==> config.mk <==
export PLATFORM = asap7
export DESIGN_NAME = bcd_timer_top
export DESIGN_NICKNAME = d
export VERILOG_FILES = /design/src/rtl/timer_pkg.sv /design/src/rtl/bcd_digit_counter.sv /design/src/rtl/bcd_timer_top.sv
export SDC_FILE = /design/constraint.sdc
export NUM_CORES = 1
export LEC_CHECK = 0
export ABC_AREA = 0
export BUFFER_PORTS_ARGS = -buffer_cell BUFx2_ASAP7_75t_R
export CAP_MARGIN = 15
export CORE_MARGIN = 2
export CORE_UTILIZATION = 60
export CORNER = TC
export CTS_CLUSTER_DIAMETER = 8
export DETAILED_ROUTE_END_ITERATION = 12
export PLACE_DENSITY = 0.87
export SETUP_SLACK_MARGIN = 30.0
export SLEW_MARGIN = 25
export SYNTH_ARGS = -nofsm -noshare
export SYNTH_HDL_FRONTEND = slang
export SYNTH_SLANG_ARGS = --single-unit
==> constraint.sdc <==
# times in ps, capacitances in fF
create_clock -name i_clk -period 740 [get_ports i_clk]
set_clock_uncertainty 5 [all_clocks]
set_input_delay 148 -clock i_clk [delete_from_list [all_inputs] [get_ports i_clk]]
set_output_delay 148 -clock i_clk [all_outputs]
set_load 2 [all_outputs]
==> src/rtl/timer_pkg.sv <==
// Shared types and constants for the BCD timer.
//  timer_state_t : controller states
//  digit widths, BCD maximum digit values, preset field offsets
//  sat_lo / sat_hi : clamp a raw 4-bit preset digit into its legal range
package timer_pkg;

   typedef enum logic [1:0] {IDLE, RUN, PAUSE, DONE} timer_state_t;

   localparam int LO_W       = 4;
   localparam int HI_W       = 3;
   localparam int BCD_LO_MAX = 9;
   localparam int BCD_HI_MAX = 5;

   localparam int SEC_LO_OFS = 0;
   localparam int SEC_HI_OFS = 4;
   localparam int MIN_LO_OFS = 8;
   localparam int MIN_HI_OFS = 12;
   localparam int HR_LO_OFS  = 16;
   localparam int HR_HI_OFS  = 20;

   function automatic logic [LO_W-1:0] sat_lo(input logic [3:0] d);
      return (d > 4'(BCD_LO_MAX)) ? LO_W'(BCD_LO_MAX) : d;
   endfunction

   function automatic logic [HI_W-1:0] sat_hi(input logic [3:0] d);
      return (d > 4'(BCD_HI_MAX)) ? HI_W'(BCD_HI_MAX) : d[HI_W-1:0];
   endfunction

endpackage

==> src/rtl/bcd_digit_counter.sv <==
// Single BCD digit, counting up or down over 0..p_max.
//  i_clk, i_reset   : clock, async active-high reset
//  i_en             : advance one step this cycle
//  i_up             : 1 = count up, 0 = count down
//  i_load/i_load_val: synchronous load (has priority over i_en)
//  o_val            : current digit value
//  o_wrap           : combinational; the next enabled step wraps (carry/borrow)
module bcd_digit_counter
   import timer_pkg::*;
#(
   parameter int p_max = BCD_LO_MAX,
   parameter int p_w   = LO_W
) (
   input  logic           i_clk,
   input  logic           i_reset,
   input  logic           i_en,
   input  logic           i_up,
   input  logic           i_load,
   input  logic [p_w-1:0] i_load_val,
   output logic [p_w-1:0] o_val,
   output logic           o_wrap
);

   assign o_wrap = i_up ? (o_val == p_w'(p_max)) : (o_val == '0);

   always_ff @(posedge i_clk or posedge i_reset) begin
      if (i_reset) begin
         o_val <= '0;
      end else if (i_load) begin
         o_val <= i_load_val;
      end else if (i_en) begin
         if (i_up) o_val <= o_wrap ? '0 : o_val + p_w'(1);
         else      o_val <= o_wrap ? p_w'(p_max) : o_val - p_w'(1);
      end
   end

endmodule

==> src/rtl/bcd_timer_top.sv <==
// mm:ss (hh:mm:ss with TIMER_HOURS_EN defined) BCD stopwatch / countdown.
//  i_clk, i_reset        : clock, async active-high reset
//  i_start / i_stop      : begin-resume / pause (stop wins when both set)
//  i_load, i_preset_bcd  : preset {hr_hi,hr_lo,min_hi,min_lo,sec_hi,sec_lo}
//  i_mode_up             : 1 = stopwatch, 0 = countdown (latched on start from IDLE)
//  o_sec_lo..o_min_hi    : time digits; o_hr_bcd hours (0 without TIMER_HOURS_EN)
//  o_second_imp          : 1 s tick while running
//  o_minute_imp          : seconds carry/borrow
//  o_done                : countdown reached zero
//  o_running             : state is RUN
//
// state | meaning
// IDLE  | stopped after reset or load; waits for start
// RUN   | prescaler running, digits advance every tick
// PAUSE | stopped by i_stop; prescaler phase retained
// DONE  | countdown hit zero; waits for start or load
module bcd_timer_top
   import timer_pkg::*;
#(
   parameter int p_clk_hz   = 50_000_000,
   parameter int p_hour_max = 23
) (
   input  logic        i_clk,
   input  logic        i_reset,
   input  logic        i_start,
   input  logic        i_stop,
   input  logic        i_load,
   input  logic        i_mode_up,
   input  logic [23:0] i_preset_bcd,
   output logic [3:0]  o_sec_lo,
   output logic [2:0]  o_sec_hi,
   output logic [3:0]  o_min_lo,
   output logic [2:0]  o_min_hi,
   output logic [7:0]  o_hr_bcd,
   output logic        o_second_imp,
   output logic        o_minute_imp,
   output logic        o_done,
   output logic        o_running
);

   localparam int PRE_W = (p_clk_hz > 1) ? $clog2(p_clk_hz) : 1;
   localparam logic [PRE_W-1:0] PRE_TC = PRE_W'(p_clk_hz - 1);

   timer_state_t     state, state_nxt;
   logic             mode_up;
   logic [PRE_W-1:0] presc;
   logic             presc_clr, go, load_ok, tick, cnt_en;
   logic             zero, one_sec, hr_zero, done_tick, start_done;
   logic             w_sec_lo, w_sec_hi, w_min_lo, w_min_hi;
   logic             en_sec_hi, en_min_lo, en_min_hi;

   assign go      = i_start && !i_stop;
   assign load_ok = i_load && (state != RUN);
   assign tick    = (state == RUN) && (presc == PRE_TC);
   // A countdown restarted from DONE sits at zero instead of borrowing to 59:59.
   assign cnt_en  = tick && (mode_up || !zero);

   assign zero    = hr_zero && (o_sec_lo == '0) && (o_sec_hi == '0)
                    && (o_min_lo == '0) && (o_min_hi == '0);
   assign one_sec = hr_zero && (o_sec_lo == 4'd1) && (o_sec_hi == '0)
                    && (o_min_lo == '0) && (o_min_hi == '0);

   // The tick that takes the count from 1 s to zero is the done event.
   assign done_tick  = tick && !mode_up && one_sec;
   assign start_done = (state == IDLE) && !i_load && go && !i_mode_up && zero;

   always_comb begin
      state_nxt = state;
      case (state)
         IDLE:  if (!i_load && go) state_nxt = start_done ? DONE : RUN;
         RUN:   if (done_tick) state_nxt = DONE;
                else if (i_stop) state_nxt = PAUSE;
         PAUSE: if (i_load) state_nxt = IDLE;
                else if (go) state_nxt = RUN;
         DONE:  if (i_load) state_nxt = IDLE;
                else if (go) state_nxt = RUN;
      endcase
      presc_clr = load_ok || ((state == IDLE || state == DONE) && state_nxt == RUN);
   end

   always_ff @(posedge i_clk or posedge i_reset) begin
      if (i_reset) begin
         state   <= IDLE;
         mode_up <= 1'b0;
         presc   <= '0;
      end else begin
         state <= state_nxt;
         if (state == IDLE && !i_load && go) mode_up <= i_mode_up;
         if (presc_clr)          presc <= '0;
         else if (state == RUN)  presc <= tick ? '0 : presc + PRE_W'(1);
      end
   end

   assign en_sec_hi = cnt_en && w_sec_lo;
   assign en_min_lo = en_sec_hi && w_sec_hi;
   assign en_min_hi = en_min_lo && w_min_lo;

   bcd_digit_counter #(.p_max(BCD_LO_MAX), .p_w(LO_W)) u_sec_lo (
      .i_clk(i_clk), .i_reset(i_reset), .i_en(cnt_en), .i_up(mode_up), .i_load(load_ok),
      .i_load_val(sat_lo(i_preset_bcd[SEC_LO_OFS +: 4])), .o_val(o_sec_lo), .o_wrap(w_sec_lo));

   bcd_digit_counter #(.p_max(BCD_HI_MAX), .p_w(HI_W)) u_sec_hi (
      .i_clk(i_clk), .i_reset(i_reset), .i_en(en_sec_hi), .i_up(mode_up), .i_load(load_ok),
      .i_load_val(sat_hi(i_preset_bcd[SEC_HI_OFS +: 4])), .o_val(o_sec_hi), .o_wrap(w_sec_hi));

   bcd_digit_counter #(.p_max(BCD_LO_MAX), .p_w(LO_W)) u_min_lo (
      .i_clk(i_clk), .i_reset(i_reset), .i_en(en_min_lo), .i_up(mode_up), .i_load(load_ok),
      .i_load_val(sat_lo(i_preset_bcd[MIN_LO_OFS +: 4])), .o_val(o_min_lo), .o_wrap(w_min_lo));

   bcd_digit_counter #(.p_max(BCD_HI_MAX), .p_w(HI_W)) u_min_hi (
      .i_clk(i_clk), .i_reset(i_reset), .i_en(en_min_hi), .i_up(mode_up), .i_load(load_ok),
      .i_load_val(sat_hi(i_preset_bcd[MIN_HI_OFS +: 4])), .o_val(o_min_hi), .o_wrap(w_min_hi));

`ifdef TIMER_HOURS_EN
   localparam logic [3:0] HR_MAX_HI = 4'(p_hour_max / 10);
   localparam logic [3:0] HR_MAX_LO = 4'(p_hour_max % 10);

   logic [3:0] hr_hi, hr_lo, hr_ld_lo;
   logic [7:0] hr_ld_dec;
   logic       hr_en, hr_wrap;

   // Hours wrap at p_hour_max rather than at a per-digit limit, so both digits live here.
   assign hr_en     = en_min_hi && w_min_hi;
   assign hr_zero   = (hr_hi == '0) && (hr_lo == '0);
   assign hr_wrap   = mode_up ? (hr_hi == HR_MAX_HI && hr_lo == HR_MAX_LO) : hr_zero;
   assign hr_ld_lo  = sat_lo(i_preset_bcd[HR_LO_OFS +: 4]);
   assign hr_ld_dec = 8'(i_preset_bcd[HR_HI_OFS +: 4]) * 8'd10 + 8'(hr_ld_lo);

   always_ff @(posedge i_clk or posedge i_reset) begin
      if (i_reset) begin
         hr_hi <= '0;
         hr_lo <= '0;
      end else if (load_ok) begin
         if (hr_ld_dec > 8'(p_hour_max)) begin
            hr_hi <= HR_MAX_HI;
            hr_lo <= HR_MAX_LO;
         end else begin
            hr_hi <= i_preset_bcd[HR_HI_OFS +: 4];
            hr_lo <= hr_ld_lo;
         end
      end else if (hr_en) begin
         if (mode_up) begin
            if (hr_wrap) begin
               hr_hi <= '0;
               hr_lo <= '0;
            end else if (hr_lo == 4'd9) begin
               hr_hi <= hr_hi + 4'd1;
               hr_lo <= '0;
            end else begin
               hr_lo <= hr_lo + 4'd1;
            end
         end else begin
            if (hr_wrap) begin
               hr_hi <= HR_MAX_HI;
               hr_lo <= HR_MAX_LO;
            end else if (hr_lo == '0) begin
               hr_hi <= hr_hi - 4'd1;
               hr_lo <= 4'd9;
            end else begin
               hr_lo <= hr_lo - 4'd1;
            end
         end
      end
   end

   assign o_hr_bcd = {hr_hi, hr_lo};
`else
   localparam int unused_hour_max = p_hour_max;
   logic unused_preset_hr;

   assign unused_preset_hr = ^i_preset_bcd[23:16];
   assign hr_zero          = 1'b1;
   assign o_hr_bcd         = '0;
`endif

   assign o_second_imp = tick;
   assign o_minute_imp = en_min_lo;
   assign o_done       = done_tick || start_done;
   assign o_running    = (state == RUN);

endmodule
==> results.txt, run 1 <==
First-pass GRT wire length: 1620 um
Total negative slack: 0 ps
Clock Tree Buf Depth: 2
Final Cycle Share: 0.803
Ys Warns: 1
TritonCTS clock tree: done
Slew @ Worst Pin: 201 ps
CTS Buf Count: 5
Critical Path Start Type: register
Drt first-iter violations: 109
Clk sinks: 43
Die X: 13.0 um
Final Hold Vio Count: 0
Cts hold-fix bufs: 0
WL M3: 511 um
Unique masters post-synth: 42
Share of layout cells above drive strength 1: 0.305
Compound-gate portion of the synthesized area: 0.225
XOR/XNOR Fraction of Synth Area: 0.0470
GP Congestion: 0.591
Post-route DRC violation count: 0
Hold Crit Class: register to register
Fin util: 0.700
Slew HR: 0.373
CP Capture Type: output port
Port Buffers: 39
Antenna diodes: 0
Post-Syn Area: 48.1 um^2
Clock transition at path regs: 42 ps
Synth Flop Type: DFFASRHQNx1
Final Setup Violations: 0
Crit path kind: register to output port
Post-synthesis adder-cell area fraction: 0
WP data arrival: 441 ps
Power per cell area: 3880 nW/um^2
Dpl hpwl: 735 um
Largest net degree at the start of global routing: 44
Simple-gate share of the synthesized area: 0.299
Initial cell density of the core: 0.629
Mapped Cells: 381
Vias: 3800
Total die area: 168 um^2
Worst-Skew Late Latency: 57 ps
Synth top area share: 0.339
Final slew viol count: 0
Post-CTS sizing: 0
Synth-to-layout area growth: 11.4%
Largest family of logic cells by synthesized area: simple AND/OR/NAND/NOR gates
DP Area: 52.8 um^2
Synth cell count leaders: INVx1, DFFASRHQNx1, OA21x2, AND3x1, OR3x1
DR WL M4: 106 um
Outcome: finished, final reports clean
Core area: 76.5 um^2
Post-Syn Area per Cell: 0.126 um^2
Post-CTS Setup Inserts: 0
Post-route cell area: 53.6 um^2
# rows: 32
Remaining Overflow, GRT: 0
Avg Vias per Cell: 7.41
Most frequent cell after synthesis: INVx1
Crit path max fanout: 17
Total Wirelength: 998 um
Synth area leader: DFFASRHQNx1
Number of global-route vias before repair: 3435
WL/cell: 1.95 um
Post-DRT Antenna Nets: 0
Number of I/O pins: 56
Flops & latches, synth: 43
Fin crit period: 594 ps
Max-cap violations: 0
Root buf cell: BUFx2
Final nets: 478
WP data required: 587 ps
WL M2: 332 um
Drt pass-1 iters: 4
RSZ-0062 raised after global routing: no
H-tree depth: 2
Synth top area cells: DFFASRHQNx1, OA21x2, AND3x1
Worst VDD drop: 1.23 mV
Lkg Pwr: 37.8 nW
Register area share after synthesis: 0.339
GRT Total Usage: 0.0722
Fmax: 1680 MHz
Die height: 13.0 um
Ys async rst share: 1.00
-- where the power goes --
group | internal, mW | switching, mW
registers | 0.0554 | 0.0190
clock network | 0.0176 | 0.0233
logic | 0.0469 | 0.0459
-- state kept, by name, summed over array words and instances (netlist names) --
name,cells
mode_up,1
presc,26
state,2
u_min_hi.o_val,3
u_min_lo.o_val,4
u_sec_hi.o_val,3
u_sec_lo.o_val,4
-- stage by stage --
stage	setup WS, ps	power (mW)	cells	hold slack [ps]
after floorplan	302	0.157	430	63.4
after global placement	225	0.167	505	65.4
after detailed placement	220	0.168	505	67.2
after CTS	150	0.208	513	65.3
after global routing	135	0.216	513	67.7
final	146	0.208	513	65.7
-- worst max-delay path: stages (launching register included) --
cell and delay [ps]:
DFFASRHQNx1 85, OR4x2 64, OR5x1 51, OR4x1 101
NOR2x2 43, BUFx2 32
-- kinds of logic after synthesis --
family | count (synthesis)
AND/OR/NAND/NOR | 154
AO/OA/AOI/OAI | 94
buffers and inverters | 74
flip-flops | 43
XOR/XNOR | 14
other | 2
-- final timing paths --
kind	end	cells after the start	slack, ps	from
max	o_minute_imp	5	146	presc[12]
min	presc[6]	2	66	presc[6]
max reg2reg	u_min_hi.o_val[1]	6	287	mode_up
min reg2reg	presc[6]	2	66	presc[6]
max in group asynchronous	u_sec_lo.o_val[1]	3	565	i_reset
min in group asynchronous	presc[4]	3	113	i_reset
-- cell usage in the layout, fill, tap and decap left out, types with 5 or more instances in the layout --
| master | netlist | final |
|---|---|---|
| AND2x2 | 13 | 13 |
| AND3x1 | 30 | 30 |
| AND4x1 | 8 | 8 |
| AO21x1 | 15 | 15 |
| AOI21x1 | 5 | 5 |
| BUFx2 | 25 | 44 |
| DFFASRHQNx1 | 43 | 43 |
| INVx1 | 44 | 44 |
| NAND2x1 | 21 | 21 |
| NOR2x1 | 14 | 14 |
| OA211x2 | 7 | 7 |
| OA21x2 | 33 | 33 |
| OAI21x1 | 12 | 12 |
| OR2x2 | 12 | 12 |
| OR3x1 | 29 | 29 |
| OR4x1 | 13 | 13 |
| OR5x1 | 6 | 6 |
| TIEHIx1 | 1 | 43 |
| TIELOx1 | 1 | 8 |
| XNOR2x2 | 9 | 9 |
-- layer usage --
layer	track usage	part of all wire
M2	0.155	0.33
M3	0.154	0.51
M5	0.0244	0.048
M4	0.0167	0.11
M7	0	0
M6	0	0
-- layout make-up --
cell class	count	area, um^2
inverter	45	1.98
sequential	43	16.3
clock buffer	7	0.744
tap	64	1.87
clock inverter	1	0.0729
multi-input combinational	262	27.4
timing repair buffer	40	2.93
tie	51	2.23
fill	451	22.9
No activity file was read; power rests on OpenSTA's default activity.
==> inputs of run 2 (changes only) <==
Settings changed: CORE_UTILIZATION 60 to 58, PLACE_DENSITY 0.87 to 0.84.
Clock period 740 ps to 590 ps, I/O delays scaled along.
==> run 2 against run 1 <==
Largest cell class unchanged. Clock power rose by 20%. Via count fell by 2.1%. Combinational power rose by 28%. Global-route usage fell by 0.55 points. Register-to-register slack got worse by 120 ps. Worst hold slack got worse by 1.0 ps. Utilization fell by 3.1 points. Routed wire length fell by 4.4%. Largest power group unchanged. Final cell count rose by 0.78%. Cell area rose by 0.38%. Worst setup slack got worse by 83 ps. Highest routed layer unchanged. Sequential power rose by 22%. Critical endpoint unchanged.
==> results.txt, run 2 (synthesis gave the netlist of run 1 again) <==
Fmax: 1900 MHz
WL/cell: 1.85 um (-5.1%)
H-tree depth: 2 (unchanged)
CP Capture Type: output port
Hold Crit Class: register to register
Reg2Reg Depth: 7 (+1)
Worst Setup SP: presc[13]
Crit path kind: register to output port
Vias: 3722 (-2.1%)
Total die area: 172 um^2 (+2.4%)
Slew @ Worst Pin: 168 ps (-32.3 ps)
Number of I/O pins: 56 (unchanged)
Fin util: 0.669 (-0.0309)
Slew HR: 0.474 (+0.101)
Register with the most flip-flops: presc
Drt pass-1 iters: 4 (unchanged)
Final Setup Violations: 0 (unchanged)
Initial cell density of the core: 0.599 (-0.0300)
Total negative slack: 0 ps (unchanged)
Core area: 80.4 um^2 (+5.0%)
Largest net degree at the start of global routing: 44 (unchanged)
WL M3: 490 um (-4.1%)
Dpl hpwl: 722 um (-1.8%)
Number of flip-flops in the largest register: 26 (unchanged)
Fin crit period: 527 ps
Clock transition at path regs: 37 ps (-5 ps)
# rows: 33 (+3.1%)
Synth-to-layout area growth: 11.8%
Post-route DRC violation count: 0 (unchanged)
Pre-CTS setup slack: 131 ps (-88.5 ps)
Post-CTS sizing: 0 (unchanged)
GP Congestion: 0.582 (-1.6%)
Reg-to-Reg Start: mode_up
Clock Tree Buf Depth: 2 (unchanged)
Remaining Overflow, GRT: 0 (unchanged)
Avg Vias per Cell: 7.20 (-2.8%)
Post-DRT Antenna Nets: 0 (unchanged)
DR WL M4: 95 um (-10%)
Largest regs: presc x26, u_min_lo.o_val x4, u_sec_lo.o_val x4
RR Endpoint: u_min_hi.o_val[1]
Crit path max fanout: 12 (-5)
Outcome: finished, final reports clean
Commonest non-fill, non-tap cells in the layout: BUFx2, INVx1, DFFASRHQNx1, TIEHIx1, OA21x2
Root buf cell: BUFx2
Reg-to-reg setup timing slack: 168 ps (-118 ps)
Total Wirelength: 954 um (-4.4%)
Post-CTS Setup Inserts: 0 (unchanged)
WL M2: 319 um (-3.9%)
CTS Buf Count: 5 (unchanged)
Critical path capture point: o_minute_imp
Port Buffers: 39 (unchanged)
Cts hold-fix bufs: 0 (unchanged)
Power per cell area: 4810 nW/um^2 (+24%)
RSZ-0062 raised after global routing: no
Worst VDD drop: 1.48 mV (+20%)
Critical Path Start Type: register
Final slew viol count: 0 (unchanged)
Antenna diodes: 0 (unchanged)
Number of global-route vias before repair: 3313 (-3.6%)
Final Cycle Share: 0.894
Die height: 13.1 um (+1.2%)
Lkg Pwr: 38.0 nW (+0.65%)
GRT Total Usage: 0.0668 (-0.00546)
Final nets: 480 (+0.42%)
Worst-Skew Late Latency: 57 ps (about the same)
Share of layout cells above drive strength 1: 0.308 (+0.00308)
TritonCTS clock tree: done
WP data required: 467 ps (-120 ps)
WP data arrival: 404 ps (-37 ps)
Commonest non-fill, non-tap cell in the layout: BUFx2
Setup ws final: 62.7 ps (-83.4 ps)
First-pass GRT wire length: 1520 um (-6.4%)
Final Hold Vio Count: 0 (unchanged)
Die X: 13.1 um (+1.2%)
Placed Cells: 509 (+0.79%)
Drt first-iter violations: 85 (-22%)
Max-cap violations: 0 (unchanged)
Clk sinks: 43 (unchanged)
Post-route insts no fill: 517 (+0.78%)
[run 2: final cells by class]
cell class	count	area (um^2)
clock buffers	8	0.787
fillers	455	26.6
inverters	45	1.98
multi-input cells	262	27.4
flip-flops and latches	43	16.3
well taps	66	1.92
tie cells	51	2.23
repair buffers	42	3.11
[run 2: layer usage]
| metal | track usage | part of all wire |
|---|---|---|
| M7 | 0 | 0 |
| M3 | 0.144 | 0.51 |
| M6 | 0 | 0 |
| M4 | 0.0149 | 0.10 |
| M5 | 0.0237 | 0.050 |
| M2 | 0.141 | 0.33 |
[run 2: worst min-delay path by stage]
stage / start / end / slack (ps) / depth (start not counted)
final: presc[6] / presc[6] / 65 / 2
after global routing: presc[6] / presc[6] / 66 / 2
after CTS: presc[6] / presc[6] / 65 / 2
after detailed placement: presc[6] / presc[6] / 67 / 2
after global placement: presc[6] / presc[6] / 65 / 2
after floorplan: presc[6] / presc[6] / 63 / 2
[run 2: power by group]
| group | total [mW] | switching, mW | internal [mW] |
|---|---|---|---|
| combinational | 0.119 | 0.0601 | 0.0591 |
| sequential | 0.0906 | 0.0211 | 0.0695 |
| clock | 0.0491 | 0.0275 | 0.0216 |
[run 2: worst max-delay path: stages (launching register included)]
cell and delay, ps:
DFFASRHQNx1 82, OR4x2 64, OR5x1 50, OR4x1 81, NOR2x2 37, BUFx2 30
[run 2: stage by stage]
step           area (um^2)  power, mW  hold WS, ps
2_1_floorplan         50.2      0.197         63.4
3_3_place_gp          53.0      0.210         65.3
3_5_place_dp          53.0      0.211         66.6
4_1_cts               53.8      0.258         64.6
5_1_grt               53.8      0.268         66.1
6_report              53.8      0.259         64.7
==> inputs of run 3 (changes only) <==
Settings changed: RECOVER_POWER set to 50.
==> run 3 against run 2 <==
Register-to-register slack is essentially flat. First-iteration DRC count is the same. Global-route usage is the same. Non-clock buffer count is the same. Sequential share of layout area is essentially flat. Routed wire length is the same. Critical endpoint unchanged.
==> results.txt, run 3 (synthesis gave the netlist of run 1 again) <==
Port Buffers: 39 (unchanged)
Worst-Skew Late Latency: 57 ps (about the same)
Critical Path Start Type: register
DP Area: 53.0 um^2 (unchanged)
Final Cycle Share: 0.894 (unchanged)
Commonest non-fill, non-tap cells in the layout: BUFx2, INVx1, DFFASRHQNx1, TIEHIx1, OA21x2
Post-route cell area: 53.8 um^2 (about the same)
Final Setup Violations: 0 (unchanged)
Share of layout cells above drive strength 1: 0.308 (unchanged)
Drt pass-1 iters: 4 (unchanged)
First-pass GRT wire length: 1520 um (unchanged)
Power per cell area: 4820 nW/um^2 (about the same)
GP Congestion: 0.582 (unchanged)
GRT Total Usage: 0.0668 (unchanged)
Worst VDD drop: 1.48 mV (about the same)
WHS: 64.7 ps (unchanged)
H-tree depth: 2 (unchanged)
# rows: 33 (unchanged)
Remaining Overflow, GRT: 0 (unchanged)
Synth-to-layout area growth: 11.8% (about the same)
Total negative slack: 0 ps (unchanged)
WP data required: 467 ps (about the same)
Post-CTS sizing: 0 (unchanged)
Register with the most flip-flops: presc
Number of flip-flops in the largest register: 26 (unchanged)
Crit path kind: register to output port
Post-DRT Antenna Nets: 0 (unchanged)
Final Hold Vio Count: 0 (unchanged)
Root buf cell: BUFx2
WP data arrival: 404 ps (about the same)
Antenna diodes: 0 (unchanged)
Max-cap violations: 0 (unchanged)
Drt first-iter violations: 85 (unchanged)
Initial cell density of the core: 0.599 (unchanged)
Die height: 13.1 um (unchanged)
Total die area: 172 um^2 (unchanged)
CP Capture Type: output port
Avg Vias per Cell: 7.20 (unchanged)
Final nets: 480 (unchanged)
Post-route insts no fill: 517 (unchanged)
Number of I/O pins: 56 (unchanged)
Largest net degree at the start of global routing: 44 (unchanged)
CTS Buf Count: 5 (unchanged)
Die X: 13.1 um (unchanged)
Final slew viol count: 0 (unchanged)
Outcome: finished, final reports clean
Commonest non-fill, non-tap cell in the layout: BUFx2
Slew HR: 0.420 (-0.0538)
Dpl hpwl: 722 um (unchanged)
Fin crit period: 527 ps (unchanged)
Post-route DRC violation count: 0 (unchanged)
Setup ws final: 62.7 ps (unchanged)
Crit path max fanout: 12 (unchanged)
Cts hold-fix bufs: 0 (unchanged)
Fmax: 1900 MHz (unchanged)
Vias: 3722 (unchanged)
Largest regs: presc x26, u_min_lo.o_val x4, u_sec_lo.o_val x4
Slew @ Worst Pin: 186 ps (+17.2 ps)
Clk sinks: 43 (unchanged)
TritonCTS clock tree: done
Core area: 80.4 um^2 (unchanged)
WL/cell: 1.85 um (unchanged)
Pre-CTS setup slack: 131 ps (unchanged)
Clock Tree Buf Depth: 2 (unchanged)
Clock transition at path regs: 37 ps (about the same)
Post-CTS Setup Inserts: 0 (unchanged)
Number of global-route vias before repair: 3313 (unchanged)
Lkg Pwr: 38.0 nW (about the same)
Placed Cells: 509 (unchanged)
Hold Crit Class: register to register
RSZ-0062 raised after global routing: no
Total Wirelength: 954 um (unchanged)
## run 3: routing by layer
metal | vias to the layer above | share of wire | routed length [um] | track usage
M4 | 37 | 0.10 | 95 | 0.0149
M2 | 2025 | 0.33 | 319 | 0.141
M6 | 0 | 0 | 0 | 0
M3 | 245 | 0.51 | 490 | 0.144
M5 | 0 | 0.050 | 48 | 0.0237
M1 | 1415 | - | - | -
M7 | - | 0 | 0 | 0
## run 3: worst paths after layout
kind	from	endpoint	slack, ps	depth (start not counted)
max in group asynchronous	i_reset	presc[19]	427	3
max reg2reg	mode_up	u_min_hi.o_val[1]	168	7
max	presc[13]	o_minute_imp	63	5
min in group asynchronous	i_reset	presc[1]	109	3
min reg2reg	presc[6]	presc[6]	65	2
min	presc[6]	presc[6]	65	2
## run 3: area by class of cell
type                       instances  area (um^2)
fill                             456         26.6
multi-input combinational        262         27.4
inverter                          45         1.98
clock buffer                       8        0.787
timing repair buffer              42         3.09
sequential                        43         16.3
tie                               51         2.23
tap                               66         1.92
## run 3: metrics by stage
step / util / power [mW]
after floorplan: - / 0.197
after global placement: 0.659 / 0.210
after detailed placement: 0.659 / 0.211
after CTS: 0.669 / 0.258
after global routing: 0.669 / 0.268
final: 0.669 / 0.259
## run 3: critical path, stage by stage, from the launching register on
cell	delay, ps
DFFASRHQNx1	82
OR4x2	64
OR5x1	50
OR4x1	81
NOR2x2	37
BUFx2	30
## run 3: power breakdown
part	switching [mW]	internal (mW)	total (mW)
logic	0.0601	0.0590	0.119
clock network	0.0275	0.0216	0.0491
registers	0.0211	0.0695	0.0906
